**src/rtl/me_block_sequencer.sv**
```systemverilog
// Batch sequencer and show-ahead result FIFO for the full-search motion-estimation core.
// Optional ME_STATS_EN adds BestDist sum/min statistics; without it stat_sum/stat_min read 0.
module me_block_sequencer #(
  parameter int DEPTH   = 4,
  parameter int DIST_W  = 8,
  parameter int MV_W    = 4,
  parameter int IDX_W   = 8,
  parameter int GAP_CYC = 2
) (
  input  logic                          clock,
  input  logic                          reset_n,
  input  logic                          run,
  input  logic [IDX_W-1:0]              num_blocks,
  output logic                          me_start,
  input  logic                          me_completed,
  input  logic [DIST_W-1:0]             me_best_dist,
  input  logic [MV_W-1:0]               me_motion_x,
  input  logic [MV_W-1:0]               me_motion_y,
  output logic [IDX_W-1:0]              block_idx,
  output logic                          out_valid,
  input  logic                          out_ready,
  output logic [IDX_W+DIST_W+2*MV_W-1:0] out_data,
  output logic                          busy,
  output logic                          batch_done,
  output logic [15:0]                   stat_sum,
  output logic [DIST_W-1:0]             stat_min,
  output logic [2:0]                    state_dbg
);

  localparam int PTR_W  = (DEPTH > 1) ? $clog2(DEPTH) : 1;
  localparam int CAP_W  = DIST_W + 2*MV_W;
  localparam int DATA_W = IDX_W + CAP_W;
  localparam int GAP_W  = (GAP_CYC > 1) ? $clog2(GAP_CYC) : 1;
  localparam logic [PTR_W:0] FILL_MAX = (PTR_W+1)'(DEPTH);
  localparam logic [GAP_W-1:0] GAP_LAST = GAP_W'(GAP_CYC - 1);

  typedef enum logic [2:0] {
    IDLE = 3'd0,
    GAP  = 3'd1,
    RUN  = 3'd2,
    CAPT = 3'd3,
    DONE = 3'd4
  } state_t;

  state_t             state;
  logic [IDX_W-1:0]   count_q;
  logic [GAP_W-1:0]   gap_cnt;
  logic               armed;
  logic [CAP_W-1:0]   cap_q;

  logic [DATA_W-1:0]  mem [DEPTH];
  logic [PTR_W-1:0]   wr_ptr;
  logic [PTR_W-1:0]   rd_ptr;
  logic [PTR_W:0]     fill;
  logic               full;
  logic               push;
  logic               pop;

  assign state_dbg = state;
  assign full      = (fill == FILL_MAX);
  assign push      = (state == CAPT);
  // Output stream: a word transfers on a cycle where out_valid && out_ready;
  // out_data holds the FIFO head and stays put while out_valid && !out_ready.
  assign out_valid = (fill != '0);
  assign pop       = out_valid && out_ready;
  assign out_data  = mem[rd_ptr];

  always_ff @(posedge clock or negedge reset_n) begin
    if (!reset_n) begin
      state      <= IDLE;
      me_start   <= 1'b0;
      busy       <= 1'b0;
      batch_done <= 1'b0;
      block_idx  <= '0;
      count_q    <= '0;
      gap_cnt    <= '0;
      armed      <= 1'b0;
      cap_q      <= '0;
    end else begin
      case (state)
        IDLE: begin
          batch_done <= 1'b0;
          if (run) begin
            count_q   <= num_blocks;
            block_idx <= '0;
            busy      <= 1'b1;
            gap_cnt   <= '0;
            if (num_blocks == '0) begin
              state      <= DONE;
              batch_done <= 1'b1;
            end else begin
              state <= GAP;
            end
          end
        end
        GAP: begin
          // After the low gap, wait for a free FIFO slot so CAPT can never overflow it.
          if (gap_cnt != GAP_LAST) begin
            gap_cnt <= gap_cnt + 1'b1;
          end else if (!full) begin
            state    <= RUN;
            me_start <= 1'b1;
            armed    <= 1'b0;
          end
        end
        RUN: begin
          // The first RUN cycle may still see completed left over from the last block.
          armed <= 1'b1;
          if (armed && me_completed) begin
            cap_q    <= {me_best_dist, me_motion_x, me_motion_y};
            me_start <= 1'b0;
            state    <= CAPT;
          end
        end
        CAPT: begin
          if (block_idx == count_q - IDX_W'(1)) begin
            state      <= DONE;
            batch_done <= 1'b1;
          end else begin
            block_idx <= block_idx + 1'b1;
            gap_cnt   <= '0;
            state     <= GAP;
          end
        end
        DONE: begin
          batch_done <= 1'b0;
          busy       <= 1'b0;
          state      <= IDLE;
        end
        default: begin
          state    <= IDLE;
          me_start <= 1'b0;
          busy     <= 1'b0;
        end
      endcase
    end
  end

  always_ff @(posedge clock or negedge reset_n) begin
    if (!reset_n) begin
      for (int i = 0; i < DEPTH; i++) mem[i] <= '0;
      wr_ptr <= '0;
      rd_ptr <= '0;
      fill   <= '0;
    end else begin
      if (push) begin
        mem[wr_ptr] <= {block_idx, cap_q};
        wr_ptr      <= wr_ptr + 1'b1;
      end
      if (pop) rd_ptr <= rd_ptr + 1'b1;
      case ({push, pop})
        2'b10:   fill <= fill + 1'b1;
        2'b01:   fill <= fill - 1'b1;
        default: fill <= fill;
      endcase
    end
  end

`ifdef ME_STATS_EN
  logic [15:0]       sum_q;
  logic [DIST_W-1:0] min_q;
  logic [DIST_W-1:0] cap_dist;
  logic [16:0]       sum_ext;

  assign cap_dist = cap_q[CAP_W-1 -: DIST_W];
  assign sum_ext  = {1'b0, sum_q} + 17'(cap_dist);

  always_ff @(posedge clock or negedge reset_n) begin
    if (!reset_n) begin
      sum_q <= '0;
      min_q <= '1;
    end else if (state == IDLE && run) begin
      sum_q <= '0;
      min_q <= '1;
    end else if (state == CAPT) begin
      sum_q <= sum_ext[16] ? 16'hFFFF : sum_ext[15:0];
      if (cap_dist < min_q) min_q <= cap_dist;
    end
  end

  assign stat_sum = sum_q;
  assign stat_min = min_q;
`else
  assign stat_sum = '0;
  assign stat_min = '0;
`endif

endmodule

```
**config.mk**
```make
export PLATFORM = ihp-sg13g2
export DESIGN_NAME = me_block_sequencer
export DESIGN_NICKNAME = d
export VERILOG_FILES = /design/src/rtl/me_block_sequencer.sv
export SDC_FILE = /design/constraint.sdc
export NUM_CORES = 1
export LEC_CHECK = 0
export BUFFER_PORTS_ARGS = -buffer_cell sg13g2_buf_2
export CAP_MARGIN = 20
export CELL_PAD_IN_SITES_DETAIL_PLACEMENT = 0
export CELL_PAD_IN_SITES_GLOBAL_PLACEMENT = 1
export CORE_MARGIN = 18
export CORE_UTILIZATION = 53
export DETAILED_ROUTE_END_ITERATION = 12
export PLACE_DENSITY = 0.9
export SYNTH_ARGS = -nofsm -noshare
export SYNTH_HDL_FRONTEND = slang
export SYNTH_SLANG_ARGS = --single-unit
```
**constraint.sdc**
```tcl
create_clock -name clock -period 3.3 [get_ports clock]
set_input_delay 0.495 -clock clock [delete_from_list [all_inputs] [get_ports clock]]
set_output_delay 0.495 -clock clock [all_outputs]
set_load 0.02 [all_outputs]
```
Word-level counts from Yosys, hierarchy flattened
Index checks and enable logic that the tools add are counted.
Storage, ports and cells
  input port bits: 29
  logic and storage cells: 100
  bits in latches: 0
  ROM bits: 0
  memory bits (writable): 0
  memories kept: 0
  output and inout bits: 63
  register bits: 143
Operators by class
  magnitude comparators: 3
  bitwise logic cells: 4
  multiply operators: 0
  equality and inequality tests: 14
  mux-type cells: 34
  div/mod/pow operators: 0
  add/subtract/negate cells: 7
  reduce and logical (&&, ||, !) cells: 22
  shifts and indexed selects: 0
Operator list (number)
  96-bit bitwise mux: 1
  24-bit two-way mux: 3
  24-bit binary-select mux with 2-bit select: 1
  24-bit demux with 2-bit select: 1
  3-bit two-way mux: 6
  8-bit two-way mux: 2
  8-bit one-hot mux with 2 select lines: 1
  1-bit two-way mux: 12
  3-bit one-hot mux with 4 select lines: 1
  2-bit != test, second input constant: 5
  1-bit one-hot mux with 3 select lines: 3
  3-bit AND reduction: 3
  3-bit nonzero test: 3
  8-bit by 1-bit adder with 8-bit output, second input constant: 1
  8-bit equality test: 1
  8-bit logical NOT: 1
  2-bit AND reduction: 4
  4-bit AND reduction: 2
  8-bit by 1-bit subtractor with 8-bit output, second input constant: 1
  3-bit by 2-bit equality test with 1-bit output, second input constant: 2
  3-bit equality test, second input constant: 2
  3-bit greater-or-equal comparator, second input constant: 2
  2-bit inverter with 3-bit output: 2
  3-bit one-hot mux with 2 select lines: 1
  other kinds (15): 23

Longest topological paths before layout
Gate-level depths: netlist of the first run.
  word-level depth: 6
  mapped depth: 9
  depth with buffers taken out: 7

Least setup slack after synthesis of the first run
Ideal clock, no wire load.
  path type: reg2out
  start: register rd_ptr[0]
  end: output port out_data[10]
  buffers on the path: 2
  stages on the path, launching flop included: 4
  data required time: 2805 ps
  arrival time: 1157 ps
  slack: 1648 ps
  cells stage by stage: dfrbpq_1 -> buf_1 -> buf_1 -> mux4_1
Between the ends
  cells in the longest elaborated chain, start to end: 4
Ends and longest elaborated chain
  from (decl): line 53  | logic [PTR_W-1:0] rd_ptr;
  from (signal assigned): line 150  | if (pop) rd_ptr <= rd_ptr + 1'b1;
  2-bit inverter with 3-bit output (implied by the code): line 66  | assign out_data = mem[rd_ptr];
  24-bit binary-select mux with 2-bit select: line 66
  24-bit two-way mux (implied by the code) (2 in a row): line 66
  to (decl): line 22  | output logic [IDX_W+DIST_W+2*MV_W-1:0] out_data,
No other way between the ends. The select of a mux whose other input is x is not followed.

Worst setup path after layout of the first run
  start: register rd_ptr[0]
  end: output port out_data[22]
Same word-level chain as after synthesis.

==> results.json, run 1 <==
{
  "total_power_uw": 7217,
  "multi_input_area_mm2": 0.004451,
  "slowest_stage": "buf_1",
  "clkTransAtPathRegs_ns": 0.02,
  "cts_sinks": 143,
  "firstDrtPassIters": 4,
  "grt_pass1_vias": 4684,
  "r2r_slack_ns": 1.47,
  "taps": 0,
  "syn_to_final_growth_pct": 18.13,
  "drv_fanout": 1,
  "vias_per_cell": 6.539,
  "worst_slew_pin_slew_ns": 0.8387,
  "setup_tns_ns": 0,
  "start_util": 0.5465,
  "drtIter0Drc": 176,
  "combPwrFrac": 0.223,
  "netlist.area_leader.share": 0.5770,
  "vias": 4270,
  "path_cells": "buf_1 > mux4_1 > buf_2",
  "final_max_slew_viol_count": 0,
  "clk_latency_ns": 0.37,
  "coreArea_mm2": 0.02222,
  "power_switching_share": 0.2223,
  "port-buffer-count": 67,
  "die_area_mm2": 0.03510,
  "period_share": 0.6216,
  "min_path_cells": 2,
  "drive_gt1_frac": 0.1884,
  "power_frac_seq": 0.490,
  "ios": 92,
  "ys_seq_elements": 143,
  "p_switching_uw": 1604,
  "cp_max_fo": 8,
  "synth_top_area_cell": "dfrbpq_1",
  "violations": "max-fanout violations",
  "status": "complete, but fails checks",
  "grt_max_degree": 17,
  "drc": 0,
  "gr-total-overflow": 0,
  "antenna_left": 0,
  "finalNetCount": 669,
  "gp_congestion": 0.5277,
  "intPower_uw": 5612,
  "period_needed_ns": 2.051,
  "final_core_util": 0.6455,
  "hold_buffers": 0,
  "cts_tree": "built",
  "hpwl_um": 15110,
  "hold_class": "flip-flop to flip-flop",
  "fp.dieW_um": 187.4,
  "vdd_drop_max_uv": 5485,
  "hold_end": "busy",
  "cts_setup_buffers": 0,
  "grt_pass1_wl_um": 32750,
  "path_class": "flip-flop to output port",
  "rr_worst_depth": 7,
  "r2r-start": "state_dbg[0]",
  "cts.path.max_buffers": 3,
  "area.sequential_mm2": 0.007005,
  "max_cap_violations": 0,
  "synthCells": 501,
  "fin_skew_ns": 0.003954,
  "die_h_um": 187.4,
  "track_usage": 0.08029,
  "cpPeakStageDelay_ns": 0.41,
  "powerDensity_mw_per_mm2": 503.2,
  "wl_per_cell_um": 31.72,
  "finalSetupViolCount": 0,
  "antenna_found_initial": 0,
  "p_clk_frac": 0.287,
  "synth_area_leaders": "dfrbpq_1, mux2_1, mux4_1, buf_1, o21ai_1",
  "startpoint_type": "flip-flop",
  "hold_viol": 0,
  "rows": 39,
  "htree_levels": 5,
  "arrival_ns": 1.56,
  "min_from": "busy",
  "synthDistinctLibCells": 35,
  "fillers": 987,
  "cp-end-kind": "output port",
  "antenna_cells": 0,
  "cts_resized": 0,
  "synth_area_mm2": 0.01214,
  "r2r_end": "mem[55]",
  "synth_seq_area_share": 0.5770,
  "relSlewSlack": 0.6655,
  "fmax_mhz": 487.5,
  "routed_wl_um": 20710,
  "root_buffer": "buf_8",
  "critPathRequiredTime_ns": 2.80,
  "numCtsBuffers": 49,
  "leakage_uw": 0.6082,
  "ys.warnings.count": 1,
  "grt_setup_unrepaired": "no",
  "avgSynthCellArea_um2": 24.24
}
-- how the worst max path moves through the flow --
stage | startpoint | to | cells past startpoint
after floorplan | rd_ptr[0] | out_data[10] | 3
after global placement | me_completed | cap_q[10] | 5
after detailed placement | me_completed | cap_q[13] | 5
after CTS | rd_ptr[0] | out_data[20] | 3
after global routing | rd_ptr[0] | out_data[20] | 3
final | rd_ptr[0] | out_data[22] | 3
-- area by class of cell --
cell class / count / share of cell area
Clock buffer: 49 / 0.1049
Inverter: 15 / 0.005693
Multi-Input combinational cell: 280 / 0.3103
Sequential cell: 143 / 0.4884
Timing Repair Buffer: 127 / 0.07287
Tie cell: 24 / 0.01214
Clock inverter: 15 / 0.005693
-- metrics by stage --
step	worst slack, ns	instances	area [µm²]	hold slack, ns
floorplan	1.648	524	12310	0.2812
global placement	1.399	589	12760	0.2805
detailed placement	1.324	589	12760	0.2880
CTS	1.230	653	14340	0.2951
global route	1.151	653	14340	0.2815
finish	1.249	653	14340	0.3009
-- critical path, delay by kind of cell, from the launching register on --
kind / cells / cell delay [ns]
buffers and inverters: 2 / 0.53
multiplexers: 1 / 0.35
flip-flops: 1 / 0.31
-- flip-flops by register name (all words and copies together), names as in the netlist --
register	flops
armed	1
rd_ptr	2
block_idx	8
busy	1
wr_ptr	2
me_start	1
gap_cnt	1
batch_done	1
state_dbg	3
mem	96
fill	3
count_q	8
cap_q	16
-- synthesized netlist by cell type --
library cell / count
a21oi_1: 9
a22oi_1: 7
mux4_1: 24
nor3_1: 11
nand3_1: 6
inv_1: 15
nor4_2: 1
nand4_1: 2
nor2_2: 2
mux2_2: 1
or2_1: 3
nand2_1: 15
buf_16: 1
buf_4: 10
nor2_1: 12
buf_2: 11
or4_2: 1
and3_1: 4
nand2b_1: 5
xor2_1: 1
and4_1: 1
buf_8: 1
nand3b_1: 1
tielo: 1
nor4_1: 5
nor2b_1: 5
mux2_1: 121
and2_1: 5
buf_1: 39
o21ai_1: 23
dfrbpq_1: 143
a221oi_1: 2
xnor2_1: 11
or3_1: 1
nand2_2: 1
-- power groups by stage --
stage / clock [µW] / sequential (µW) / combinational [µW]
after CTS: 2080 / 3540 / 1630
after floorplan: 0 / 3430 / 1330
final: 2070 / 3540 / 1610
after global routing: 2170 / 3590 / 1740
after global placement: 0 / 3520 / 1580
after detailed placement: 0 / 3550 / 1620
-- routing by layer --
layer	global-route usage	vias to the layer above	wire length, µm	part of all wire
Metal2	0.1994	2037	11090	0.54
Metal3	0.1293	50	9355	0.45
Metal1	-	2183	-	-
Metal4	0.0003769	0	268	0.013
Metal5	0	-	0	0
-- cell families after synthesis --
logic type	after synthesis	share of synthesized area
DFF	143	0.5770
AOI/OAI and AO/OA	41	0.03256
and+or+nand+nor	81	0.06187
muxes	146	0.2578
other	1	0.0005977
buffers and inverters	77	0.05589
xor gates and xnor gates	12	0.01435
-- cells in the final DEF, fill, tap and decap left out, types with 2 or more instances in the layout --
| master | n |
|---|---|
| a21oi_1 | 9 |
| a221oi_1 | 2 |
| a22oi_1 | 7 |
| and2_1 | 5 |
| and3_1 | 4 |
| buf_1 | 59 |
| buf_16 | 16 |
| buf_2 | 68 |
| buf_8 | 33 |
| dfrbpq_1 | 143 |
| inv_1 | 30 |
| mux2_1 | 121 |
| mux4_1 | 24 |
| nand2_1 | 15 |
| nand2b_1 | 5 |
| nand3_1 | 6 |
| nand4_1 | 2 |
| nor2_1 | 12 |
| nor2_2 | 2 |
| nor2b_1 | 5 |
| nor3_1 | 11 |
| nor4_1 | 5 |
| o21ai_1 | 23 |
| or2_1 | 3 |
| tielo | 24 |
| xnor2_1 | 11 |
(Power assumes the default switching activity.)
==> run 2, diff against run 1 <==
--- a/config.mk
+++ b/config.mk
@@ -10,9 +10,9 @@
 export CELL_PAD_IN_SITES_DETAIL_PLACEMENT = 0
 export CELL_PAD_IN_SITES_GLOBAL_PLACEMENT = 1
 export CORE_MARGIN = 18
-export CORE_UTILIZATION = 53
+export CORE_UTILIZATION = 49
 export DETAILED_ROUTE_END_ITERATION = 12
-export PLACE_DENSITY = 0.9
+export PLACE_DENSITY = 0.84
 export SYNTH_ARGS = -nofsm -noshare
 export SYNTH_HDL_FRONTEND = slang
 export SYNTH_SLANG_ARGS = --single-unit
==> constraint.sdc (replaced) <==
create_clock -name clock -period 1.9 [get_ports clock]
set_input_delay 0.285 -clock clock [delete_from_list [all_inputs] [get_ports clock]]
set_output_delay 0.285 -clock clock [all_outputs]
set_load 0.02 [all_outputs]
==> run 2 against run 1 <==
  * The flow still finishes with violations (max-fanout violations)
  * Cell count is 1.1% higher
  * Total power rose by 74%
  * Clock power up 74%
  * Register-to-register slack got worse by 1.2 ns
  * Critical endpoint is now out_data[15]
  * Via count fell by 1.9%
==> results.json, run 2 (same netlist as run 1, synthesis figures left out) <==
{
  "period_share": 0.9085,
  "vias": 4188,
  "violations": "max-fanout violations",
  "grt_pass1_wl_um": 33000,
  "ios": 92,
  "routed_wl_um": 20900,
  "startpoint_type": "flip-flop",
  "cpPeakStageDelay_ns": 0.33,
  "powerDensity_mw_per_mm2": 871.3,
  "die_h_um": 193.4,
  "gr-total-overflow": 0,
  "cp-end-kind": "output port",
  "grt_pass1_vias": 4676,
  "critPathRequiredTime_ns": 1.62,
  "vias_per_cell": 6.345,
  "track_usage": 0.07734,
  "period_needed_ns": 1.726,
  "place_ws_ns": 0.2648,
  "clk_latency_ns": 0.37,
  "antenna_left": 0,
  "cp_max_fo": 8,
  "arrival_ns": 1.44,
  "fp.dieW_um": 193.4,
  "worst_slew_pin_slew_ns": 0.6553,
  "antenna_found_initial": 0,
  "max_cap_violations": 0,
  "top_register": "mem",
  "clkTransAtPathRegs_ns": 0.02,
  "drtIter0Drc": 212,
  "cts_tree": "built",
  "coreArea_mm2": 0.02433,
  "hold_viol": 0,
  "cts.path.max_buffers": 3,
  "start_util": 0.4991,
  "wl_per_cell_um": 31.67,
  "fillers": 1148,
  "drive_gt1_frac": 0.1955,
  "largest_reg_flops": 96,
  "port-buffer-count": 67,
  "leakage_uw": 0.7351,
  "relSlewSlack": 0.7387,
  "path_cells": "buf_1 > mux4_1 > buf_2",
  "root_buffer": "buf_8",
  "numCtsBuffers": 49,
  "setup_slack_ns": 0.1738,
  "slowest_stage": "dfrbpq_1",
  "firstDrtPassIters": 4,
  "finalNetCount": 676,
  "syn_to_final_growth_pct": 18.75,
  "antenna_cells": 0,
  "hold_buffers": 0,
  "vdd_drop_max_uv": 10030,
  "drc": 0,
  "hold_class": "primary input to flip-flop",
  "cts_sinks": 143,
  "final_common_cell": "dfrbpq_1",
  "fmax_mhz": 579.3,
  "grt_max_degree": 17,
  "fin_skew_ns": 0.01306,
  "cts_setup_buffers": 0,
  "die_area_mm2": 0.03741,
  "cts_resized": 0,
  "setup_tns_ns": 0,
  "rows": 41,
  "drv_fanout": 1,
  "status": "complete, but fails checks",
  "path_class": "flip-flop to output port",
  "final_max_slew_viol_count": 0,
  "gp_congestion": 0.5235,
  "grt_setup_unrepaired": "no",
  "largestRegisters": "mem x96, cap_q x16",
  "finalSetupViolCount": 0,
  "final_cell_mix": "dfrbpq_1, mux2_1, buf_2",
  "taps": 0,
  "htree_levels": 5,
  "hpwl_um": 15470
}
run 2: stage by stage:
step	cells	instance area, µm²	total power, µW	hold WS (ns)	util
detailed placement	596	12830	9006	0.2846	0.5276
global placement	596	12830	8906	0.2807	0.5276
finish	660	14420	12560	0.1063	0.5928
global route	660	14420	13050	0.06700	0.5928
floorplan	524	12310	8277	0.2812	-
CTS	660	14420	12620	0.08525	0.5928
run 2: layer usage:
metal   GRT usage  wire (µm)
Metal2     0.1888      11300
Metal5          0          0
Metal3     0.1263       9382
Metal4  0.0007171        223
run 2: area by class of cell:
cell class / count / area (µm²) / share of cell area
inverter: 15 / 81.65 / 0.005663
multi-input combinational: 280 / 4451 / 0.3087
tie: 24 / 174.2 / 0.01208
sequential: 143 / 7005 / 0.4858
timing repair buffer: 134 / 1121 / 0.07777
clock buffer: 49 / 1504 / 0.1043
clock inverter: 15 / 81.65 / 0.005663
run 2: worst paths after layout:
| check | cells past startpoint | slack, ns | endpoint | from |
|---|---|---|---|---|
| min in group asynchronous | 1 | 0.16 | mem[78] | reset_n |
| setup reg to reg | 7 | 0.25 | block_idx[6] | count_q[1] |
| hold reg to reg | 2 | 0.30 | busy | busy |
| hold / removal | 2 | 0.11 | cap_q[0] | me_motion_y[0] |
| setup / recovery | 3 | 0.17 | out_data[15] | rd_ptr[0] |
| max in group asynchronous | 3 | 1.18 | mem[64] | reset_n |
run 2: power breakdown:
group	total [µW]	switching, µW	internal, µW
logic	2790	1150	1640
registers	6180	577	5600
clock network	3600	1080	2520
total	12600	2810	9760
run 2: critical path, delay by kind of cell (launching register included):
family   cells  cell delay (ns)
flops        1             0.33
buf+inv      2             0.42
mux          1             0.33
==> run 3, diff against run 2 <==
--- a/config.mk
+++ b/config.mk
@@ -9,9 +9,9 @@
 export CAP_MARGIN = 20
 export CELL_PAD_IN_SITES_DETAIL_PLACEMENT = 0
 export CELL_PAD_IN_SITES_GLOBAL_PLACEMENT = 1
-export CORE_MARGIN = 18
 export CORE_UTILIZATION = 49
 export DETAILED_ROUTE_END_ITERATION = 12
+export GPL_TIMING_DRIVEN = 0
 export PLACE_DENSITY = 0.84
 export SYNTH_ARGS = -nofsm -noshare
 export SYNTH_HDL_FRONTEND = slang
==> run 3 against run 2 <==
  * The flow still finishes with violations (max-fanout violations)
  * Critical path depth up 1
  * Clock skew shrank 0.0076 ns
  * Combinational power grew 10%
  * Clock power is essentially flat
  * Via count up 4.4%
  * Register-to-register slack lost 0.11 ns
  * Cell count grew 6.2%
  * Clock-buffer cell count unchanged
  * Sequential cell count unchanged
  * Die area shrank 1.0%
  * Core utilization rose by 1.9 points
==> results.json, run 3 (same netlist as run 1, synthesis figures left out) <==
{
  "power_switching_share": 0.2245,
  "hold_class": "primary input to flip-flop",
  "cts.path.max_buffers": 3,
  "finalSetupViolCount": 0,
  "r2r_end": "mem[40]",
  "grt_setup_unrepaired": "no",
  "firstDrtPassIters": 4,
  "taps": 0,
  "relSlewSlack": 0.8853,
  "grt_max_degree": 17,
  "vias_per_cell": 6.238,
  "final_common_cell": "dfrbpq_1",
  "ios": 92,
  "max_cap_violations": 0,
  "leakage_uw": 0.7125,
  "min_path_cells": 2,
  "p_switching_uw": 2868,
  "drtIter0Drc": 176,
  "path_common_cell": "buf_2",
  "r2r_slack_ns": 0.14,
  "cpPeakStageDelay_ns": 0.32,
  "coreArea_mm2": 0.02433,
  "fp.dieW_um": 192.4,
  "clk_latency_ns": 0.37,
  "finalNetCount": 717,
  "largestRegisters": "mem x96, cap_q x16",
  "r2r-start": "state_dbg[0]",
  "cts_tree": "built",
  "gr-total-overflow": 0,
  "cp-end-kind": "output port",
  "slowest_stage": "mux4_1",
  "clkTransAtPathRegs_ns": 0.02,
  "routed_wl_um": 22050,
  "grt_pass1_vias": 4899,
  "root_buffer": "buf_8",
  "status": "complete, but fails checks",
  "vias": 4373,
  "final_cells": 701,
  "rr_worst_depth": 9,
  "rows": 41,
  "combPwrFrac": 0.240,
  "track_usage": 0.08202,
  "path_cells": "buf_1 > buf_2 > mux4_1 > buf_2",
  "final_cell_mix": "dfrbpq_1, mux2_1, buf_2",
  "htree_levels": 5,
  "period_share": 0.9355,
  "fin_skew_ns": 0.005466,
  "cts_sinks": 143,
  "gp_congestion": 0.5099,
  "fmax_mhz": 562.6,
  "period_needed_ns": 1.777,
  "total_power_uw": 12780,
  "place_ws_ns": -0.1426,
  "port-buffer-count": 67,
  "wl_per_cell_um": 31.46,
  "critPathRequiredTime_ns": 1.62,
  "antenna_cells": 0,
  "setup_slack_ns": 0.1225,
  "drv_fanout": 1,
  "arrival_ns": 1.49,
  "syn_to_final_growth_pct": 22.52,
  "hold_buffers": 0,
  "drc": 0,
  "die_area_mm2": 0.03702,
  "hpwl_um": 16090,
  "die_h_um": 192.4,
  "powerDensity_mw_per_mm2": 858.9,
  "numCtsBuffers": 49,
  "worst_slew_pin_slew_ns": 0.2876,
  "violations": "max-fanout violations",
  "final_max_slew_viol_count": 0,
  "final_core_util": 0.6115,
  "antenna_found_initial": 0,
  "start_util": 0.4991,
  "vdd_drop_max_uv": 7982,
  "top_register": "mem",
  "path_class": "flip-flop to output port",
  "fillers": 1141,
  "p_clk_frac": 0.281,
  "hold_end": "cap_q[1]",
  "cp_max_fo": 8,
  "antenna_left": 0,
  "dp_cells": 635,
  "intPower_uw": 9908,
  "hold_viol": 0,
  "power_frac_seq": 0.479,
  "largest_reg_flops": 96,
  "drive_gt1_frac": 0.2311,
  "grt_pass1_wl_um": 34620,
  "min_from": "me_motion_y[1]",
  "startpoint_type": "flip-flop"
}
-- run 3: changes by cell type in the layout (fill, tap and decap cells not counted), sizes merged --
cell,previous run,this run
buf,183,224
-- run 3: how the worst max path moves through the flow --
| stage | from | end | slack [ns] | cells after the start |
|---|---|---|---|---|
| 3_3_place_gp | reset_n | cap_q[10] | -0.30 | 1 |
| 6_report | rd_ptr[0] | out_data[15] | 0.12 | 4 |
| 5_1_grt | state_dbg[0] | mem[40] | 0.003 | 9 |
| 4_1_cts | state_dbg[0] | mem[40] | 0.04 | 9 |
| 2_1_floorplan | state_dbg[0] | mem[71] | 0.45 | 8 |
| 3_5_place_dp | state_dbg[0] | mem[58] | -0.14 | 10 |
-- run 3: power groups by stage --
stage	clock network (µW)	logic [µW]	registers, µW
3_5_place_dp	0	3090	6100
2_1_floorplan	0	2320	5960
5_1_grt	3780	3310	6200
6_report	3590	3070	6120
4_1_cts	3620	3080	6110
3_3_place_gp	0	2970	6040
-- run 3: cell type report --
class	instances	area [µm²]	share of cell area
flip-flops and latches	143	7007	0.4710
multi-input cells	280	4458	0.2997
clock buffers	49	1504	0.1011
repair buffers	114	976.1	0.06562
plain buffers	61	593.3	0.03988
tie cells	24	174.2	0.01171
clock inverters	15	81.65	0.005488
inverters	15	81.65	0.005488
-- run 3: what timing repair did --
action,in CTS,in global routing
setup buffers,3,0
endpoints found under the hold margin,0,0
pin swaps,2,0
resized for setup,11,7
cloned,0,0
setup endpoints to repair,80,76
-- run 3: per-stage QoR --
step	TNS, ns	hold WS (ns)	area, µm²
after floorplan	0	0.2812	12310
after global placement	-34.10	0.2802	12920
after detailed placement	-5.409	0.2936	13240
after CTS	0	0.08793	14860
after global routing	0	0.07916	14880
final	0	0.1081	14880
-- run 3: metal layers --
layer	routed length, µm	part of all wire	GRT usage
Metal4	241	0.011	0
Metal2	12180	0.55	0.2076
Metal5	0	0	0
Metal3	9633	0.44	0.1285
-- run 3: critical path, delay by kind of cell (launching register included) --
| family | cells | cell delay, ns |
|---|---|---|
| flip-flops | 1 | 0.30 |
| buffers and inverters | 3 | 0.50 |
| multiplexers | 1 | 0.32 |
